This design was run with modified .lib files in place of the original ASAP7 PDK's. Gate delays, capacitances and power were changed (see the excerpt below), so these are not the results of the original ASAP7. The PDK's .lef, .gds and wire RC files are unchanged.

### config.mk
export PLATFORM = asap7
export DESIGN_NAME = burst_buffer
export DESIGN_NICKNAME = d
export VERILOG_FILES = /design/src/rtl/burst_buffer_pkg.sv /design/src/rtl/burst_buffer.sv
export SDC_FILE = /design/constraint.sdc
export NUM_CORES = 1
export LEC_CHECK = 0
export CAP_MARGIN = 5
export CELL_PAD_IN_SITES_DETAIL_PLACEMENT = 0
export CELL_PAD_IN_SITES_GLOBAL_PLACEMENT = 2
export CORE_ASPECT_RATIO = 1.25
export CORE_MARGIN = 1
export CORE_UTILIZATION = 33
export CORNER = TC
export DETAILED_ROUTE_END_ITERATION = 10
export DONT_BUFFER_PORTS = 1
export PLACE_DENSITY_LB_ADDON = 0.2
export SLEW_MARGIN = 20
export SYNTH_ARGS = -nofsm -noshare
export SYNTH_HDL_FRONTEND = slang
export SYNTH_SLANG_ARGS = --single-unit
export TC_NLDM_LIB_FILES = /design/modified/asap7sc7p5t_AO_RVT_TT_nldm_211120.lib /design/modified/asap7sc7p5t_INVBUF_RVT_TT_nldm_220122.lib /design/modified/asap7sc7p5t_OA_RVT_TT_nldm_211120.lib /design/modified/asap7sc7p5t_SIMPLE_RVT_TT_nldm_211120.lib /design/modified/asap7sc7p5t_SEQ_RVT_TT_nldm_220123.lib
### constraint.sdc
# times in ps, capacitances in fF
create_clock -name clk -period 240 [get_ports clk]
set_clock_uncertainty 15 [all_clocks]
set_input_delay 36 -clock clk [delete_from_list [all_inputs] [get_ports clk]]
set_output_delay 36 -clock clk [all_outputs]
set_load 0.5 [all_outputs]
### src/rtl/burst_buffer_pkg.sv
// Shared definitions for burst_buffer: state encoding and counter sizing.
package burst_buffer_pkg;

  localparam int unsigned STATE_W = 1;

  // Discarding pipeline-fill samples / packing burst samples
  localparam logic [STATE_W-1:0] S_SKIP = 1'b0;
  localparam logic [STATE_W-1:0] S_FILL = 1'b1;

  // Counter must reach max(initial_latency, m) without wrapping early
  function automatic int unsigned cnt_width(input int unsigned initial_latency,
                                            input int unsigned m);
    int unsigned mx;
    mx = (initial_latency > m) ? initial_latency : m;
    if (mx == 0) begin
      return 1;
    end
    return int'($clog2(mx + 1));
  endfunction

endpackage

### src/rtl/burst_buffer.sv
// Serial-to-parallel burst collector: drops INITIAL_LATENCY fill samples after
// reset/clear, then packs every M accepted samples into one parallel word and
// strobes out_valid for one cycle per completed burst.
// Optional build macro BURST_BUFFER_HOLD_EN: data_out comes from a separate
// bank that captures each completed burst and holds it until the next one.
module burst_buffer
  import burst_buffer_pkg::*;
#(
  parameter int unsigned INITIAL_LATENCY = 3,
  parameter int unsigned M               = 5,
  parameter int unsigned PRECISION       = 5
) (
  input  logic                 clk,
  input  logic                 rst_n,
  input  logic                 clr,
  input  logic                 ce,
  input  logic [PRECISION-1:0] data_in,
  output logic [PRECISION-1:0] data_out [M-1:0],
  output logic                 out_valid
);

  localparam int unsigned CW = cnt_width(INITIAL_LATENCY, M);
  localparam int unsigned BW = M * PRECISION;

  // With no fill to discard, reset and clear land directly in FILL
  localparam logic [STATE_W-1:0] START_STATE = (INITIAL_LATENCY == 0) ? S_FILL : S_SKIP;
  localparam logic [CW-1:0]      SKIP_LAST   =
    CW'((INITIAL_LATENCY == 0) ? 32'd0 : INITIAL_LATENCY - 32'd1);
  localparam logic [CW-1:0]      FILL_LAST   = CW'(M - 32'd1);

  logic [STATE_W-1:0]          state_q, state_d;
  logic [CW-1:0]               cnt_q, cnt_d;
  logic                        valid_q, valid_d;
  // Packed shift register: slice 0 is the oldest sample, slice M-1 the newest
  logic [M-1:0][PRECISION-1:0] sreg_q, sreg_d;
  logic [M-1:0][PRECISION-1:0] bank_c;

  // Next-state, counter, shift and strobe logic
  always_comb begin
    state_d = state_q;
    cnt_d   = cnt_q;
    valid_d = 1'b0;
    sreg_d  = sreg_q;
    if (clr) begin
      state_d = START_STATE;
      cnt_d   = '0;
    end else if (ce) begin
      case (state_q)
        S_SKIP: begin
          if (cnt_q == SKIP_LAST) begin
            state_d = S_FILL;
            cnt_d   = '0;
          end else begin
            cnt_d = cnt_q + CW'(1);
          end
        end
        S_FILL: begin
          // Oldest sample falls off slice 0, data_in enters slice M-1
          sreg_d = BW'({data_in, sreg_q} >> PRECISION);
          if (cnt_q == FILL_LAST) begin
            cnt_d   = '0;
            valid_d = 1'b1;
          end else begin
            cnt_d = cnt_q + CW'(1);
          end
        end
        default: begin
          state_d = START_STATE;
          cnt_d   = '0;
        end
      endcase
    end
  end

  // State, counter, strobe and shift register flops
  always_ff @(posedge clk or negedge rst_n) begin
    if (!rst_n) begin
      state_q <= START_STATE;
      cnt_q   <= '0;
      valid_q <= 1'b0;
      sreg_q  <= '0;
    end else begin
      state_q <= state_d;
      cnt_q   <= cnt_d;
      valid_q <= valid_d;
      sreg_q  <= sreg_d;
    end
  end

`ifdef BURST_BUFFER_HOLD_EN
  logic [M-1:0][PRECISION-1:0] hold_q, hold_d;

  // Capture the burst that completes on this edge; clr leaves it untouched
  always_comb begin
    hold_d = hold_q;
    if (valid_d) begin
      hold_d = sreg_d;
    end
  end

  // Hold bank flops, cleared only by rst_n
  always_ff @(posedge clk or negedge rst_n) begin
    if (!rst_n) begin
      hold_q <= '0;
    end else begin
      hold_q <= hold_d;
    end
  end

  assign bank_c = hold_q;
`else
  assign bank_c = sreg_q;
`endif

  // Unpack the output bank onto the per-sample output array
  for (genvar g = 0; g < M; g++) begin : g_out
    assign data_out[g] = bank_c[g];
  end

  assign out_valid = valid_q;

endmodule

### asap7_excerpts/config.mk
# From asap7/config.mk (excerpt)
# The design's config.mk overrides what is set with ?=.
export DONT_USE_CELLS          = *x1p*_ASAP7* *xp*_ASAP7*
export DONT_USE_CELLS          += SDF* ICG*
export IO_PLACER_H             ?= M4
export IO_PLACER_V             ?= M5
export MIN_ROUTING_LAYER       ?= M2
export MIN_CLK_ROUTING_LAYER   ?= M4
export MAX_ROUTING_LAYER       ?= M7
### asap7_excerpts/tech.lef
# From asap7/lef/asap7_tech_1x_201209.lef (excerpt)
LAYER M1
  TYPE ROUTING ;
  DIRECTION VERTICAL ;
  PITCH 0.036 ;
  WIDTH 0.018 ;
END M1
LAYER M2
  TYPE ROUTING ;
  DIRECTION HORIZONTAL ;
  WIDTH 0.018 ;
  PITCH 0.045 0.036 ;
END M2
LAYER M3
  TYPE ROUTING ;
  DIRECTION VERTICAL ;
  PITCH 0.036 ;
  WIDTH 0.018 ;
END M3
LAYER M4
  TYPE ROUTING ;
  DIRECTION HORIZONTAL ;
  PITCH 0.048 ;
  WIDTH 0.024 ;
END M4
LAYER M5
  TYPE ROUTING ;
  DIRECTION VERTICAL ;
  PITCH 0.048 ;
  WIDTH 0.024 ;
END M5
LAYER M6
  TYPE ROUTING ;
  DIRECTION HORIZONTAL ;
  PITCH 0.064 ;
  WIDTH 0.032 ;
END M6
LAYER M7
  TYPE ROUTING ;
  DIRECTION VERTICAL ;
  PITCH 0.064 ;
  WIDTH 0.032 ;
  TYPE ROUTING ;
  DIRECTION VERTICAL ;
END M7
# From asap7/lef/asap7sc7p5t_28_R_1x_220121a.lef (excerpt)
SITE asap7sc7p5t
  CLASS CORE ;
  SIZE 0.054 BY 0.270 ;
END asap7sc7p5t
### asap7_excerpts/setRC.tcl
# From asap7/setRC.tcl (excerpt)
# Resistance in kohm and capacitance in fF, per um of wire. Final timing uses extracted values instead.
set_layer_rc -layer M2 -resistance 4.62311E-02 -capacitance 1.84542E-01
set_layer_rc -layer M3 -resistance 3.63251E-02 -capacitance 1.53955E-01
set_layer_rc -layer M4 -resistance 2.03083E-02 -capacitance 1.89434E-01
set_layer_rc -layer M5 -resistance 1.93005E-02 -capacitance 1.71593E-01
set_layer_rc -layer M6 -resistance 1.18619E-02 -capacitance 1.76146E-01
set_layer_rc -layer M7 -resistance 1.25311E-02 -capacitance 1.47030E-01
set_wire_rc -signal -resistance 3.23151E-02 -capacitance 1.73323E-01
set_wire_rc -clock -resistance 5.13971E-02 -capacitance 1.44549E-01
### asap7_excerpts/modified/cells.lib
/* Modified .lib (not the original ASAP7 values) */
/* Excerpt of the modified library that the flow read. Cells: for some kinds of gate, the type with
   the most instances after synthesis (run 1). It also covers part of the worst setup path after
   synthesis (run 1). Delay tables are given for some arcs of that path, cut to the rows and columns
   near its slews and loads. Further tables are examples, with their first few index points only.
   Units and nominal conditions, the same in each file, are given once. Everything else is left out.
   */
/* /design/modified/asap7sc7p5t_AO_RVT_TT_nldm_211120.lib (modified) */
library (asap7sc7p5t_AO_RVT_TT_nldm_211120) {
  delay_model : table_lookup;
  capacitive_load_unit (1,ff);
  leakage_power_unit : "1pW";
  time_unit : "1ps";
  voltage_unit : "1V";
  nom_voltage : 0.7;
  lu_table_template (delay_template_7x7_x1) {
    variable_1 : input_net_transition;
    variable_2 : total_output_net_capacitance;
  }
  cell (AO21x2_ASAP7_75t_R) {
    area : 0.10206;
    leakage_power () {
      value : 314.922;
    }
    pin (Y) {
      direction : output;
      function : "(A1 * A2) + (B)";
      max_capacitance : 92.16;
      timing () {
        related_pin : "A1";
        timing_sense : positive_unate;
        timing_type : combinational;
        cell_rise (delay_template_7x7_x1) {
          index_1 ("5, 10");
          index_2 ("1.44, 2.88");
          values ( \
            "23.7325, 28.0145", \
            "25.0732, 29.3477" \
          );
        }
      }
    }
    pin (A1) {
      direction : input;
      capacitance : 0.584156;
      rise_capacitance : 0.584156;
      fall_capacitance : 0.576204;
    }
    pin (A2) {
      direction : input;
      capacitance : 0.60039;
      rise_capacitance : 0.60039;
      fall_capacitance : 0.599968;
    }
    pin (B) {
      direction : input;
      capacitance : 0.601068;
      rise_capacitance : 0.593466;
      fall_capacitance : 0.601068;
    }
  }
}
/* /design/modified/asap7sc7p5t_INVBUF_RVT_TT_nldm_220122.lib (modified) */
library (asap7sc7p5t_INVBUF_RVT_TT_nldm_211120) {
  lu_table_template (delay_template_7x7_x1) {
    variable_1 : input_net_transition;
    variable_2 : total_output_net_capacitance;
  }
  cell (BUFx12f_ASAP7_75t_R) {
    area : 0.26244;
    pin (Y) {
      direction : output;
      function : "A";
      max_capacitance : 368.64;
      timing () {
        related_pin : "A";
        timing_sense : positive_unate;
        timing_type : combinational;
        cell_rise (delay_template_7x7_x1) {
          index_1 ("10, 20");
          index_2 ("5.76, 11.52, 23.04");
          values ( \
            "13.3992, 15.4421, 18.9983", \
            "15.9533, 17.9864, 21.5451" \
          );
        }
      }
    }
    pin (A) {
      direction : input;
      capacitance : 1.99145;
      rise_capacitance : 1.99145;
      fall_capacitance : 1.9902;
    }
  }
  cell (BUFx6f_ASAP7_75t_R) {
    area : 0.1458;
    leakage_power () {
      value : 908.584;
    }
    pin (Y) {
      direction : output;
      function : "A";
      max_capacitance : 184.32;
      timing () {
        related_pin : "A";
        timing_sense : positive_unate;
        timing_type : combinational;
        cell_rise (delay_template_7x7_x1) {
          index_1 ("10, 20, 40");
          index_2 ("2.88, 5.76, 11.52");
          values ( \
            "12.9717, 14.8808, 18.245", \
            "15.5831, 17.4844, 20.8347", \
            "19.5211, 21.4807, 24.8678" \
          );
        }
      }
    }
    pin (A) {
      direction : input;
      capacitance : 1.02244;
      rise_capacitance : 1.02144;
      fall_capacitance : 1.02244;
    }
  }
  cell (INVx1_ASAP7_75t_R) {
    area : 0.04374;
    leakage_power () {
      value : 117.154;
    }
    pin (Y) {
      direction : output;
      function : "!A";
      max_capacitance : 46.08;
    }
    pin (A) {
      direction : input;
      capacitance : 0.551736;
      rise_capacitance : 0.551736;
      fall_capacitance : 0.551486;
    }
  }
  cell (INVx2_ASAP7_75t_R) {
    area : 0.05832;
    pin (Y) {
      direction : output;
      function : "!A";
      max_capacitance : 92.16;
      timing () {
        related_pin : "A";
        timing_sense : negative_unate;
        timing_type : combinational;
        cell_rise (delay_template_7x7_x1) {
          index_1 ("20, 40, 80");
          index_2 ("1.44, 2.88, 5.76");
          values ( \
            "13.8384, 18.524, 25.9756", \
            "18.5861, 25.1044, 34.764", \
            "25.0311, 34.0532, 47.6254" \
          );
        }
      }
    }
    pin (A) {
      direction : input;
      capacitance : 1.0616;
      rise_capacitance : 1.0616;
      fall_capacitance : 1.06053;
    }
  }
}
/* /design/modified/asap7sc7p5t_OA_RVT_TT_nldm_211120.lib (modified) */
library (asap7sc7p5t_OA_RVT_TT_nldm_211120) {
  lu_table_template (delay_template_7x7_x1) {
    variable_1 : input_net_transition;
    variable_2 : total_output_net_capacitance;
  }
  power_lut_template (power_template_7x7_x1) {
    variable_1 : input_transition_time;
    variable_2 : total_output_net_capacitance;
  }
  cell (OA21x2_ASAP7_75t_R) {
    area : 0.10206;
    leakage_power () {
      value : 330.749;
    }
    pin (Y) {
      direction : output;
      function : "(A1 * B) + (A2 * B)";
      max_capacitance : 92.16;
      timing () {
        related_pin : "A1";
        timing_sense : positive_unate;
        timing_type : combinational;
        cell_rise (delay_template_7x7_x1) {
          index_1 ("5, 10, 20");
          index_2 ("1.44, 2.88, 5.76");
          values ( \
            "15.9865, 18.7817, 23.633", \
            "17.1392, 19.9324, 24.7778", \
            "19.6481, 22.3989, 27.2528" \
          );
        }
      }
      internal_power () {
        related_pin : "B";
        when : "(!A1 * A2)";
        rise_power (power_template_7x7_x1) {
          index_1 ("5, 10");
          index_2 ("1.44, 2.88");
          values ( \
            "0.144171, 0.151138", \
            "0.141097, 0.147854" \
          );
        }
      }
    }
    pin (A1) {
      direction : input;
      capacitance : 0.499216;
      rise_capacitance : 0.49243;
      fall_capacitance : 0.499216;
    }
    pin (A2) {
      direction : input;
      capacitance : 0.526402;
      rise_capacitance : 0.525532;
      fall_capacitance : 0.526402;
    }
    pin (B) {
      direction : input;
      capacitance : 0.515389;
      rise_capacitance : 0.515389;
      fall_capacitance : 0.5086;
    }
  }
}
/* /design/modified/asap7sc7p5t_SIMPLE_RVT_TT_nldm_211120.lib (modified) */
library (asap7sc7p5t_SIMPLE_RVT_TT_nldm_211120) {
  lu_table_template (delay_template_7x7_x1) {
    variable_1 : input_net_transition;
    variable_2 : total_output_net_capacitance;
  }
  power_lut_template (power_template_7x7_x1) {
    variable_1 : input_transition_time;
    variable_2 : total_output_net_capacitance;
  }
  cell (AND2x2_ASAP7_75t_R) {
    area : 0.08748;
    leakage_power () {
      value : 203.709;
    }
    pin (Y) {
      direction : output;
      function : "(A * B)";
      max_capacitance : 92.16;
    }
    pin (A) {
      direction : input;
      capacitance : 0.401161;
      rise_capacitance : 0.401161;
      fall_capacitance : 0.390185;
    }
    pin (B) {
      direction : input;
      capacitance : 0.436847;
      rise_capacitance : 0.436601;
      fall_capacitance : 0.436847;
    }
  }
  cell (AND3x1_ASAP7_75t_R) {
    area : 0.08748;
    pin (Y) {
      direction : output;
      function : "(A * B * C)";
      max_capacitance : 46.08;
      timing () {
        related_pin : "A";
        timing_sense : positive_unate;
        timing_type : combinational;
        cell_rise (delay_template_7x7_x1) {
          index_1 ("20, 40, 80");
          index_2 ("0.72, 1.44");
          values ( \
            "17.203, 19.6579", \
            "20.4191, 22.9477", \
            "24.7678, 27.3016" \
          );
        }
      }
    }
    pin (A) {
      direction : input;
      capacitance : 0.489497;
      rise_capacitance : 0.488955;
      fall_capacitance : 0.489497;
    }
    pin (B) {
      direction : input;
      capacitance : 0.459002;
      rise_capacitance : 0.459002;
      fall_capacitance : 0.449114;
    }
    pin (C) {
      direction : input;
      capacitance : 0.458401;
      rise_capacitance : 0.458401;
      fall_capacitance : 0.4476;
    }
  }
  cell (AND4x2_ASAP7_75t_R) {
    area : 0.11664;
    pin (Y) {
      direction : output;
      function : "(A * B * C * D)";
      max_capacitance : 92.16;
      timing () {
        related_pin : "D";
        timing_sense : positive_unate;
        timing_type : combinational;
        cell_rise (delay_template_7x7_x1) {
          index_1 ("5, 10");
          index_2 ("1.44, 2.88");
          values ( \
            "23.6613, 26.7815", \
            "24.2862, 27.4075" \
          );
        }
      }
    }
    pin (A) {
      direction : input;
      capacitance : 0.493105;
      rise_capacitance : 0.492301;
      fall_capacitance : 0.493105;
    }
    pin (B) {
      direction : input;
      capacitance : 0.457459;
      rise_capacitance : 0.457459;
      fall_capacitance : 0.448384;
    }
    pin (C) {
      direction : input;
      capacitance : 0.455407;
      rise_capacitance : 0.455407;
      fall_capacitance : 0.44524;
    }
    pin (D) {
      direction : input;
      capacitance : 0.469627;
      rise_capacitance : 0.469627;
      fall_capacitance : 0.459096;
    }
  }
  cell (NAND2x1_ASAP7_75t_R) {
    area : 0.08748;
    leakage_power () {
      value : 177.909;
    }
    pin (Y) {
      direction : output;
      function : "(!A) + (!B)";
      max_capacitance : 46.08;
      timing () {
        related_pin : "A";
        timing_sense : negative_unate;
        timing_type : combinational;
        cell_rise (delay_template_7x7_x1) {
          index_1 ("5, 10");
          index_2 ("0.72, 1.44, 2.88");
          values ( \
            "8.09414, 10.4062, 14.9158", \
            "9.43215, 11.8201, 16.3146" \
          );
        }
      }
      internal_power () {
        related_pin : "B";
        rise_power (power_template_7x7_x1) {
          index_1 ("5, 10");
          index_2 ("0.72, 1.44");
          values ( \
            "0.234613, 0.243946", \
            "0.225383, 0.232695" \
          );
        }
      }
    }
    pin (A) {
      direction : input;
      capacitance : 1.02979;
      rise_capacitance : 1.02979;
      fall_capacitance : 0.99213;
    }
    pin (B) {
      direction : input;
      capacitance : 1.02994;
      rise_capacitance : 1.0284;
      fall_capacitance : 1.02994;
    }
  }
  cell (OR3x1_ASAP7_75t_R) {
    area : 0.08748;
    leakage_power () {
      value : 183.743;
    }
    pin (Y) {
      direction : output;
      function : "(A) + (B) + (C)";
      max_capacitance : 46.08;
      timing () {
        related_pin : "A";
        timing_sense : positive_unate;
        timing_type : combinational;
        cell_rise (delay_template_7x7_x1) {
          index_1 ("5, 10, 20");
          index_2 ("0.72, 1.44");
          values ( \
            "9.71243, 11.9464", \
            "10.9357, 13.1655", \
            "13.0344, 15.2696" \
          );
        }
      }
    }
    pin (A) {
      direction : input;
      capacitance : 0.520528;
      rise_capacitance : 0.520528;
      fall_capacitance : 0.518683;
    }
    pin (B) {
      direction : input;
      capacitance : 0.486695;
      rise_capacitance : 0.476734;
      fall_capacitance : 0.486695;
    }
    pin (C) {
      direction : input;
      capacitance : 0.486946;
      rise_capacitance : 0.476056;
      fall_capacitance : 0.486946;
    }
  }
  cell (TIEHIx1_ASAP7_75t_R) {
    area : 0.04374;
    leakage_power () {
      value : 1.56953;
    }
    pin (H) {
      direction : output;
      function : "1";
    }
  }
}
/* /design/modified/asap7sc7p5t_SEQ_RVT_TT_nldm_220123.lib (modified) */
library (asap7sc7p5t_SEQ_RVT_TT_nldm_220123) {
  lu_table_template (delay_template_7x7) {
    variable_1 : input_net_transition;
    variable_2 : total_output_net_capacitance;
  }
  power_lut_template (passive_power_template_7x1) {
    variable_1 : input_transition_time;
  }
  cell (DFFASRHQNx1_ASAP7_75t_R) {
    area : 0.37908;
    leakage_power () {
      value : 620.393;
    }
    pin (QN) {
      direction : output;
      function : "IQN";
      max_capacitance : 46.08;
      timing () {
        related_pin : "CLK";
        timing_sense : non_unate;
        timing_type : rising_edge;
        cell_fall (delay_template_7x7) {
          index_1 ("5, 10, 20");
          index_2 ("2.88, 5.76");
          values ( \
            "67.2161, 80.6453", \
            "68.9454, 82.3745", \
            "72.3062, 85.7377" \
          );
        }
      }
    }
    pin (CLK) {
      direction : input;
      capacitance : 0.449012;
      rise_capacitance : 0.449012;
      fall_capacitance : 0.447263;
      internal_power () {
        when : "(!D * !RESETN * !SETN * !QN)";
        rise_power (passive_power_template_7x1) {
          index_1 ("5, 10");
          values ( \
            "0.347118, 0.34334" \
          );
        }
      }
    }
    pin (D) {
      direction : input;
      capacitance : 0.544829;
      rise_capacitance : 0.544829;
      fall_capacitance : 0.541992;
    }
    pin (RESETN) {
      direction : input;
      capacitance : 0.717596;
      rise_capacitance : 0.717596;
      fall_capacitance : 0.715204;
    }
    pin (SETN) {
      direction : input;
      capacitance : 1.04707;
      rise_capacitance : 1.04492;
      fall_capacitance : 1.04707;
    }
    ff (IQN,IQNN) {
      clear : "!SETN";
      clocked_on : "CLK";
      next_state : "!D";
      preset : "!RESETN";
    }
  }
}
(results with the modified .lib)
Use of the excerpt's cells after synthesis (run 1):

Instances and area
* DFFASRHQNx1: count 30, total area 11.372 um^2
* INVx1: count 29, total area 1.268 um^2
* OA21x2: count 22, total area 2.245 um^2
* NAND2x1: count 21, total area 1.837 um^2
* OR3x1: count 5, total area 0.437 um^2
* AO21x2: count 4, total area 0.408 um^2
* AND2x2: count 4, total area 0.350 um^2
* AND3x1: count 3, total area 0.262 um^2
* INVx2: count 3, total area 0.175 um^2
* BUFx6f: count 2, total area 0.292 um^2
* BUFx12f: count 1, total area 0.262 um^2
* AND4x2: count 1, total area 0.117 um^2
* TIEHIx1: count 1, total area 0.044 um^2
* other types (7): count 11, total area 1.094 um^2
* total: count 137, total area 20.164 um^2

Slew, load and delay along the worst setup path after synthesis (run 1):

No wires, ideal clock.

* path type: register to register
* clock arrival at the launching flip-flop: 0.0 ps

Arcs
* DFFASRHQNx1: timing arc CLK->QN, edge in and out rise->fall, slew at the input 0.0 ps, fanout 5, output load 3.19 fF, arc delay 66.9 ps, arrival at the output 66.9 ps
* INVx2: timing arc A->Y, edge in and out fall->rise, slew at the input 40.1 ps, fanout 3, output load 1.50 fF, arc delay 18.9 ps, arrival at the output 85.8 ps
* AND3x1: timing arc A->Y, edge in and out rise->rise, slew at the input 21.1 ps, fanout 1, output load 1.02 fF, arc delay 18.4 ps, arrival at the output 104.2 ps
* BUFx6f: timing arc A->Y, edge in and out rise->rise, slew at the input 10.2 ps, fanout 10, output load 7.89 fF, arc delay 16.2 ps, arrival at the output 120.4 ps
* BUFx12f: timing arc A->Y, edge in and out rise->rise, slew at the input 12.5 ps, fanout 10, output load 9.22 fF, arc delay 15.3 ps, arrival at the output 135.7 ps
* AND4x2: timing arc D->Y, edge in and out rise->rise, slew at the input 9.6 ps, fanout 1, output load 0.54 fF, arc delay 22.3 ps, arrival at the output 158.0 ps

* data arrival time: 158.0 ps
* data required time: 206.2 ps
* setup slack: 48.2 ps

(results with the modified .lib)
==> results of run 1 <==
worst min-delay path, delay by kind of cell:
kind | cells | cell delay (ps)
compound gates | 1 | 13
buf+inv | 2 | 22
cell type report:
type	count	area, um2
clock buffers	6	0.481
flip-flops and latches	30	11.4
fillers	317	35.6
multi-input cells	68	6.50
tie cells	30	1.31
well taps	64	1.87
inverters	32	1.44
repair buffers	14	1.11
cell families (layout without fill, tap and decap cells):
| logic type | count (synthesis) | count (layout) | share of synthesized area |
|---|---|---|---|
| buf+inv | 38 | 52 | 0.111 |
| simple gates | 37 | 37 | 0.163 |
| compound gates | 31 | 31 | 0.159 |
| flops | 30 | 30 | 0.564 |
| other cells | 1 | 30 | 0.00217 |
metal layers:
metal,global-route usage,share of wire,routed length [um],vias up
M1,-,-,-,474
M2,0.0948,0.38,135,690
M3,0.0969,0.47,168,74
M4,0.0293,0.11,38,19
M5,0.0168,0.047,17,0
M6,0,0,0,0
M7,0,0,0,-
metrics by stage:
step	hold WS, ps	instances	total power [mW]	worst slack (ps)
2_1_floorplan	-0.163	166	0.345	48.2
3_3_place_gp	0.426	226	0.358	32.2
3_5_place_dp	0.602	226	0.359	28.6
4_1_cts	0.244	243	0.434	25.6
5_1_grt	1.92	244	0.447	17.3
6_report	4.44	244	0.430	24.4
power breakdown:
| part | leakage [nW] | total [mW] | switching [mW] | internal, mW |
|---|---|---|---|---|
| registers | 10.5 | 0.268 | 0.0275 | 0.240 |
| clock network | 1.06 | 0.0717 | 0.0448 | 0.0269 |
| logic | 18.9 | 0.0907 | 0.0475 | 0.0432 |
| total | 30.4 | 0.430 | 0.120 | 0.310 |
placed cells by master, fill, tap and decap left out, types with 2 or more instances in the layout:
master       synthesis  layout
OA21x2              22      22
BUFx2                1      17
OR3x1                5       5
AND4x1               2       2
TIEHIx1              1      30
AND3x1               3       3
AND2x2               4       4
AO21x1               3       3
INVx1               29      29
DFFASRHQNx1         30      30
AO21x2               4       4
NAND2x1             21      21
INVx2                3       3
worst min path at each step:
stage,to,startpoint,slack [ps]
final,state_q,clr,4
after global routing,state_q,clr,2
after CTS,cnt_q[0],ce,0.2
after detailed placement,data_out[9],rst_n,0.6
after global placement,data_out[9],rst_n,0.4
after floorplan,cnt_q[0],rst_n,-0.2
state kept, by name (all words and copies together) (netlist names):
signal,cells
cnt_q,3
data_out,25
state_q,1
out_valid,1
==> results.md, run 1 <==
- CTS buffer count: 5
- Final setup fails: 0
- Pins Over Slew Limit: 0
- CTS tree: done
- Hold Path Depth: 3
- 1st-iter DRT viols: 7
- Fin. Hold Viols: 0
- Slew headroom: 0.685
- Synth top area share: 0.564
- Clk sinks: 30
- DIE AREA: 96.6 um2
- Crit-path slowest cell: DFFASRHQNx1
- Design area: 24.1 um2
- Core area: 59.7 um2
- Starting Density: 0.338
- Share of cells above drive strength 1: 0.311
- Synth warn: 1
- HPWL after detailed placement: 256 um
- Worst skew pair latency: 37 ps
- Worst-path cell chain: INVx2, AND3x1, BUFx3, AND2x2, AO21x2
- H-tree Lvls: 2
- Asr flop ratio synth: 1.00
- Largest net degree at the start of global routing: 31
- Top_reg_cell synth: DFFASRHQNx1
- Crit end category: flop
- Hold-fix buffers, CTS: 11
- Worst r2r src: state_q
- Crit path kind: reg2reg
- Dominant cells by area after synthesis: DFFASRHQNx1, OA21x2, NAND2x1, INVx1, OR3x1
- Ant. Diodes: 0
- Max VDD drop: 0.00261 V
- Postcts setup bufs: 0
- Area Growth Syn to Fin: 19.5%
- Sequential-to-total area share from yosys stat: 0.564
- Reg2reg path depth: 5
- Required @ worst endpoint: 246 ps
- Syn Inst Count: 137
- Startpoint Class: flop
- Fmax: 4640 MHz
- Final period demand of the worst path: 216 ps
- Largest area contributor in the netlist: DFFASRHQNx1
- Fin util: 0.403
- CTS-repair resized insts: 0
- R2R Setup Slk: 24 ps
- Seq cells post-synth: 30
- RSZ-0062 raised after global routing: no
- Avg Vias per Cell: 5.15
- Leak Pwr: 30.4 nW
- CP Data Arrival Time: 222 ps
- FP Rows: 32
- HP Class: in2reg
- Total grt overflow: 0
- CP endpoint: data_out[23]
- Crit-path max FO: 20
- Mapped cell area: 20.2 um2
- Worst path max stage delay: 76 ps
- Max-cap violations: 0
- Cell with the most instances after synthesis: DFFASRHQNx1
- Vias in the first global route: 1,200
- Residual DRC: 0
- Routability Congestion: 0.517
- PortBufs: 0
- GRT Overall Usage: 0.0485
- Avg Synthesized Cell Area: 0.147 um2
- Critical Path Start: state_q
- Worst-path clk slew: 20 ps
- ANT nets after route: 0
- Setup TNS: 0 ps
- Root buf cell: BUFx2
- Vias: 1,257
- Drt first pass iters: 3
- CTS Buffer Depth: 2
- Top delay family on crit path: flip-flops
- Placed inst area: 22.7 um2
- WP buf/inv: 2
- Die width: 8.99 um
- Die height: 10.7 um
- Fin crit share: 0.898
- Final WL: 360 um
- Nets@finish: 190
- Levels on crit path: 5
- Reg2reg end: data_out[23]
- # IOs: 35
- Commonest cells post-synth: DFFASRHQNx1, INVx1, OA21x2
- Per-cell routed wire length: 1.48 um
- Measured slew at the worst slew-check pin: 101 ps
- Pwr dens: 17,900 nW/um2
- Status: completed
- Post-synth cell types: 20
- First-pass GRT wire length: 566 um
No activity file was read; power rests on OpenSTA's default activity.
==> run 2: changes to the inputs <==
Settings changed: PLACE_DENSITY_LB_ADDON 0.2 to 0.1.
(results with the modified .lib)
==> results.md, run 2 (synthesis results as in run 1) <==
- Fmax: 4500 MHz
- Pwr dens: 18,400 nW/um2
- CTS tree: done
- Residual DRC: 0
- GRT Overall Usage: 0.0496
- Area of the multi-input gates: 6.50 um2
- Leak Pwr: 30.9 nW
- Measured slew at the worst slew-check pin: 102 ps
- Fin cells: 245
- Final period demand of the worst path: 222 ps
- FP Rows: 32
- Total grt overflow: 0
- Power, Total: 446 uW
- Final Hold Slack: 2.60 ps
- RSZ-0062 raised after global routing: no
- HPWL after detailed placement: 257 um
- PortBufs: 0
- Postcts setup bufs: 0
- CTS Buffer Depth: 2
- # IOs: 35
- 1st-iter DRT viols: 24
- First-pass GRT wire length: 580 um
- ANT nets after route: 0
- Worst r2r src: state_q
- Status: completed
- Vias: 1,270
- Avg Vias per Cell: 5.18
- Area Growth Syn to Fin: 20.2%
- Root buf cell: BUFx2
- Pins Over Slew Limit: 0
- Vias in the first global route: 1,269
- Hold path startpoint: ce
- Core area: 59.7 um2
- Fin. Hold Viols: 0
- H-tree Lvls: 2
- Starting Density: 0.338
- Slew headroom: 0.682
- Share of cells above drive strength 1: 0.315
- Die height: 10.7 um
- Reg2reg path depth: 4
- Register area: 11.4 um2
- Drt first pass iters: 2
- Hold endpoint: out_valid
- HP Class: in2reg
- Fin crit share: 0.926
- Routability Congestion: 0.501
- Final setup fails: 0
- Worst-path clk slew: 23 ps
- Crit-path max FO: 25
- Hold Path Depth: 2
- Largest net degree at the start of global routing: 31
- CTS buffer count: 5
- DIE AREA: 96.6 um2
- Placed inst area: 22.7 um2
- Crit end category: flop
- Required @ worst endpoint: 245 ps
- Startpoint Class: flop
- Nets@finish: 189
- Crit path kind: reg2reg
- Post-Place Cells: 226
- Max-cap violations: 0
- Worst skew pair latency: 37 ps
- Max VDD drop: 0.00268 V
- Max reg flops: 25
- Setup TNS: 0 ps
- Per-cell routed wire length: 1.46 um
- Reg2reg end: data_out[1]
- Clk sinks: 30
- FILL cells: 318
- Most frequent cells in the layout: DFFASRHQNx1, TIEHIx1, INVx1
- Die width: 8.99 um
- Design area: 24.2 um2
- Final WL: 358 um
- CP Data Arrival Time: 228 ps
- Ant. Diodes: 0
- R2R Setup Slk: 18 ps
[run 2: layout make-up]
cell class,count,area share
clock buffer,8,0.0295
inverter,32,0.0595
timing repair buffer,13,0.0427
sequential,30,0.469
tap,64,0.0770
tie,30,0.0541
multi-input combinational,68,0.268
[run 2: repair_timing]
action                     in CTS  in global routing
gates resized for setup         0                  0
hold endpoints to repair       38                  1
setup endpoints to repair       0                  0
hold buffers                   10                  1
[run 2: worst max path at each step]
stage	slack, ps	depth (start not counted)	from	endpoint
floorplan	48	5	state_q	out_valid
global placement	27	4	state_q	data_out[4]
detailed placement	24	4	state_q	data_out[9]
CTS	19	4	state_q	data_out[1]
global route	11	4	state_q	data_out[1]
finish	18	4	state_q	data_out[1]
[run 2: per-stage QoR]
stage | util | setup slack [ps]
after floorplan | - | 48.2
after global placement | 0.381 | 27.1
after detailed placement | 0.381 | 24.2
after CTS | 0.405 | 18.9
after global routing | 0.406 | 10.9
final | 0.406 | 17.8
[run 2: critical path: stages, from the launching register on]
cell and delay [ps]:
DFFASRHQNx1 76, INVx2 21, AND3x1 37, BUFx6f 30, OA21x2 21
[run 2: per-layer routing]
| layer | GRT usage | up-vias | wire length (um) |
|---|---|---|---|
| M7 | 0 | - | 0 |
| M6 | 0 | 0 | 0 |
| M5 | 0.0217 | 0 | 23 |
| M4 | 0.0249 | 26 | 36 |
| M3 | 0.106 | 71 | 180 |
| M2 | 0.0891 | 699 | 117 |
| M1 | - | 474 | - |
[run 2: power by group]
part	switching (mW)	internal (mW)	total (mW)	leakage, nW
Clock	0.0484	0.0406	0.0890	1.67
Combinational	0.0466	0.0430	0.0896	18.7
Sequential	0.0275	0.240	0.268	10.5
Total	0.122	0.324	0.446	30.9
==> run 3: changes to the inputs <==
Settings changed: ABC_AREA from default to 1.
Clock period 240 ps to 288 ps, I/O delays scaled along.
(results with the modified .lib)
==> results.md, run 3 <==
- Placed inst area: 26.3 um2
- Residual DRC: 0
- Setup TNS: 0 ps
- Required @ worst endpoint: 293 ps
- Seq cells post-synth: 30
- Nets@finish: 200
- Crit path kind: reg2reg
- # IOs: 35
- Commonest cells post-synth: DFFASRHQNx1, OAI21x1, NAND2x2
- Core area: 69.4 um2
- Largest net degree at the start of global routing: 31
- Reg2reg end: data_out[17]
- Simple-gate share of the synthesized area: 0.226
- H-tree Lvls: 2
- Hold endpoint: data_out[22]
- DIE AREA: 111 um2
- Adder-cell area share of the yosys netlist: 0
- 1st-iter DRT viols: 11
- Fmax: 4720 MHz
- Final WL: 344 um
- Vias in the first global route: 1,200
- Power, Total: 258 uW
- Worst-path cell chain: INVx2, NAND2x2, BUFx6f, NAND2x2, OAI21x1
- GRT Overall Usage: 0.0437
- ANT nets after route: 0
- R2R Setup Slk: 76 ps
- Area Growth Syn to Fin: 16.0%
- Die width: 9.61 um
- XOR/XNOR Fraction of Synth Area: 0
- Design area: 27.7 um2
- Avg Vias per Cell: 4.87
- RSZ-0062 raised after global routing: no
- Share of cells above drive strength 1: 0.405
- Status: completed
- PortBufs: 0
- Pwr dens: 9320 nW/um2
- Max reg flops: 25
- Worst r2r src: state_q
- Fin util: 0.399
- Startpoint Class: flop
- Root buf cell: BUFx2
- Compound-cell area share of the yosys netlist: 0.153
- Asr flop ratio synth: 1.00
- Hold path startpoint: data_in[2]
- CTS tree: done
- Most frequent cells in the layout: OAI21x1, DFFASRHQNx1, TIEHIx1
- Drt first pass iters: 2
- Main combinational cell family by area after synthesis: simple AND/OR/NAND/NOR gates
- CTS Buffer Depth: 2
- Fin. Hold Viols: 0
- Routability Congestion: 0.511
- Starting Density: 0.344
- Mapped cell area: 23.9 um2
- CTS buffer count: 5
- Most common cell on crit path: NAND2x2
- CP Data Arrival Time: 217 ps
- Vias: 1,256
- Max-cap violations: 0
- Crit-path slowest cell: DFFASRHQNx1
- Slew headroom: 0.674
- Worst path max stage delay: 71 ps
- Final setup fails: 0
- Top_reg_cell synth: DFFASRHQNx1
- FP Rows: 34
- Measured slew at the worst slew-check pin: 104 ps
- Max VDD drop: 0.00137 V
- Pins Over Slew Limit: 0
- Dominant cells by area after synthesis: DFFASRHQNx1, NAND2x2, OAI21x1, INVx3, BUFx12f
- Worst skew pair latency: 37 ps
- WP buf/inv: 2
- Per-cell routed wire length: 1.33 um
- Hold Path Depth: 3
- Crit end category: flop
- Top delay family on crit path: flip-flops
- Clk sinks: 30
- Total grt overflow: 0
- Ant. Diodes: 0
- HP Class: in2reg
- Avg Synthesized Cell Area: 0.162 um2
- Worst-path clk slew: 21 ps
- Sequential-to-total area share from yosys stat: 0.476
- First-pass GRT wire length: 593 um
- Crit-path max FO: 18
- Synth warn: 1
- Leak Pwr: 41.9 nW
- CTS-repair resized insts: 0
- Synth top area share: 0.476
- HPWL after detailed placement: 264 um
- Syn Inst Count: 147
- Die height: 11.5 um
- Final Hold Slack: 2.33 ps
- Largest area contributor in the netlist: DFFASRHQNx1
- Fin crit share: 0.736
- Final period demand of the worst path: 212 ps
- Reg2reg path depth: 5
- Post-synth cell types: 18
==> run 3: cell families after synthesis <==
logic type	after synthesis
buffers and inverters	42
and+or+nand+nor	43
DFF	30
AOI/OAI and AO/OA	31
other	1
==> run 3: final cells by class <==
type                            count  area [um2]
Sequential cell                    30        11.4
Fill cell                         364        41.7
Tap cell                           68        1.98
Clock buffer                        6       0.481
Tie cell                           30        1.31
Timing Repair Buffer               15        1.25
Multi-Input combinational cell     74        9.05
Inverter                           35        2.25
==> run 3: routing by layer <==
layer  vias to the layer above  track usage  routed length, um
M7                           -            0                  0
M6                           0            0                  0
M1                         491            -                  -
M5                           0       0.0191                 16
M3                          62       0.0788                161
M4                          21       0.0346                 47
M2                         682       0.0859                119
==> run 3: power breakdown <==
group	switching, mW	total (mW)	internal, mW
clock	0.0378	0.0601	0.0224
sequential	0.0149	0.140	0.125
combinational	0.0342	0.0581	0.0238
total	0.0869	0.258	0.171
==> run 3: worst max-delay path by stage <==
stage               depth (start not counted)    start      endpoint
finish                                      5  state_q  data_out[17]
global route                                5  state_q   data_out[1]
CTS                                         5  state_q  data_out[16]
detailed placement                          5  state_q   data_out[0]
global placement                            5  state_q  data_out[17]
floorplan                                   5  state_q  data_out[10]
==> run 3: tightest hold or removal path: cells and delay by family <==
kind | cells | cell delay [ps]
buffers and inverters | 2 | 21
AO/OA/AOI/OAI | 1 | 6
==> run 3: timing repair <==
action                                 CTS  global route
hold buffers                             9             3
setup buffers                            0             0
endpoints found under the hold margin   40             4
==> run 3: per-stage QoR <==
stage                     setup WS (ps)  instances
after floorplan                     101        176
after global placement             78.5        240
after detailed placement           75.9        240
after CTS                          76.6        255
after global routing               68.8        258
final                              76.1        258
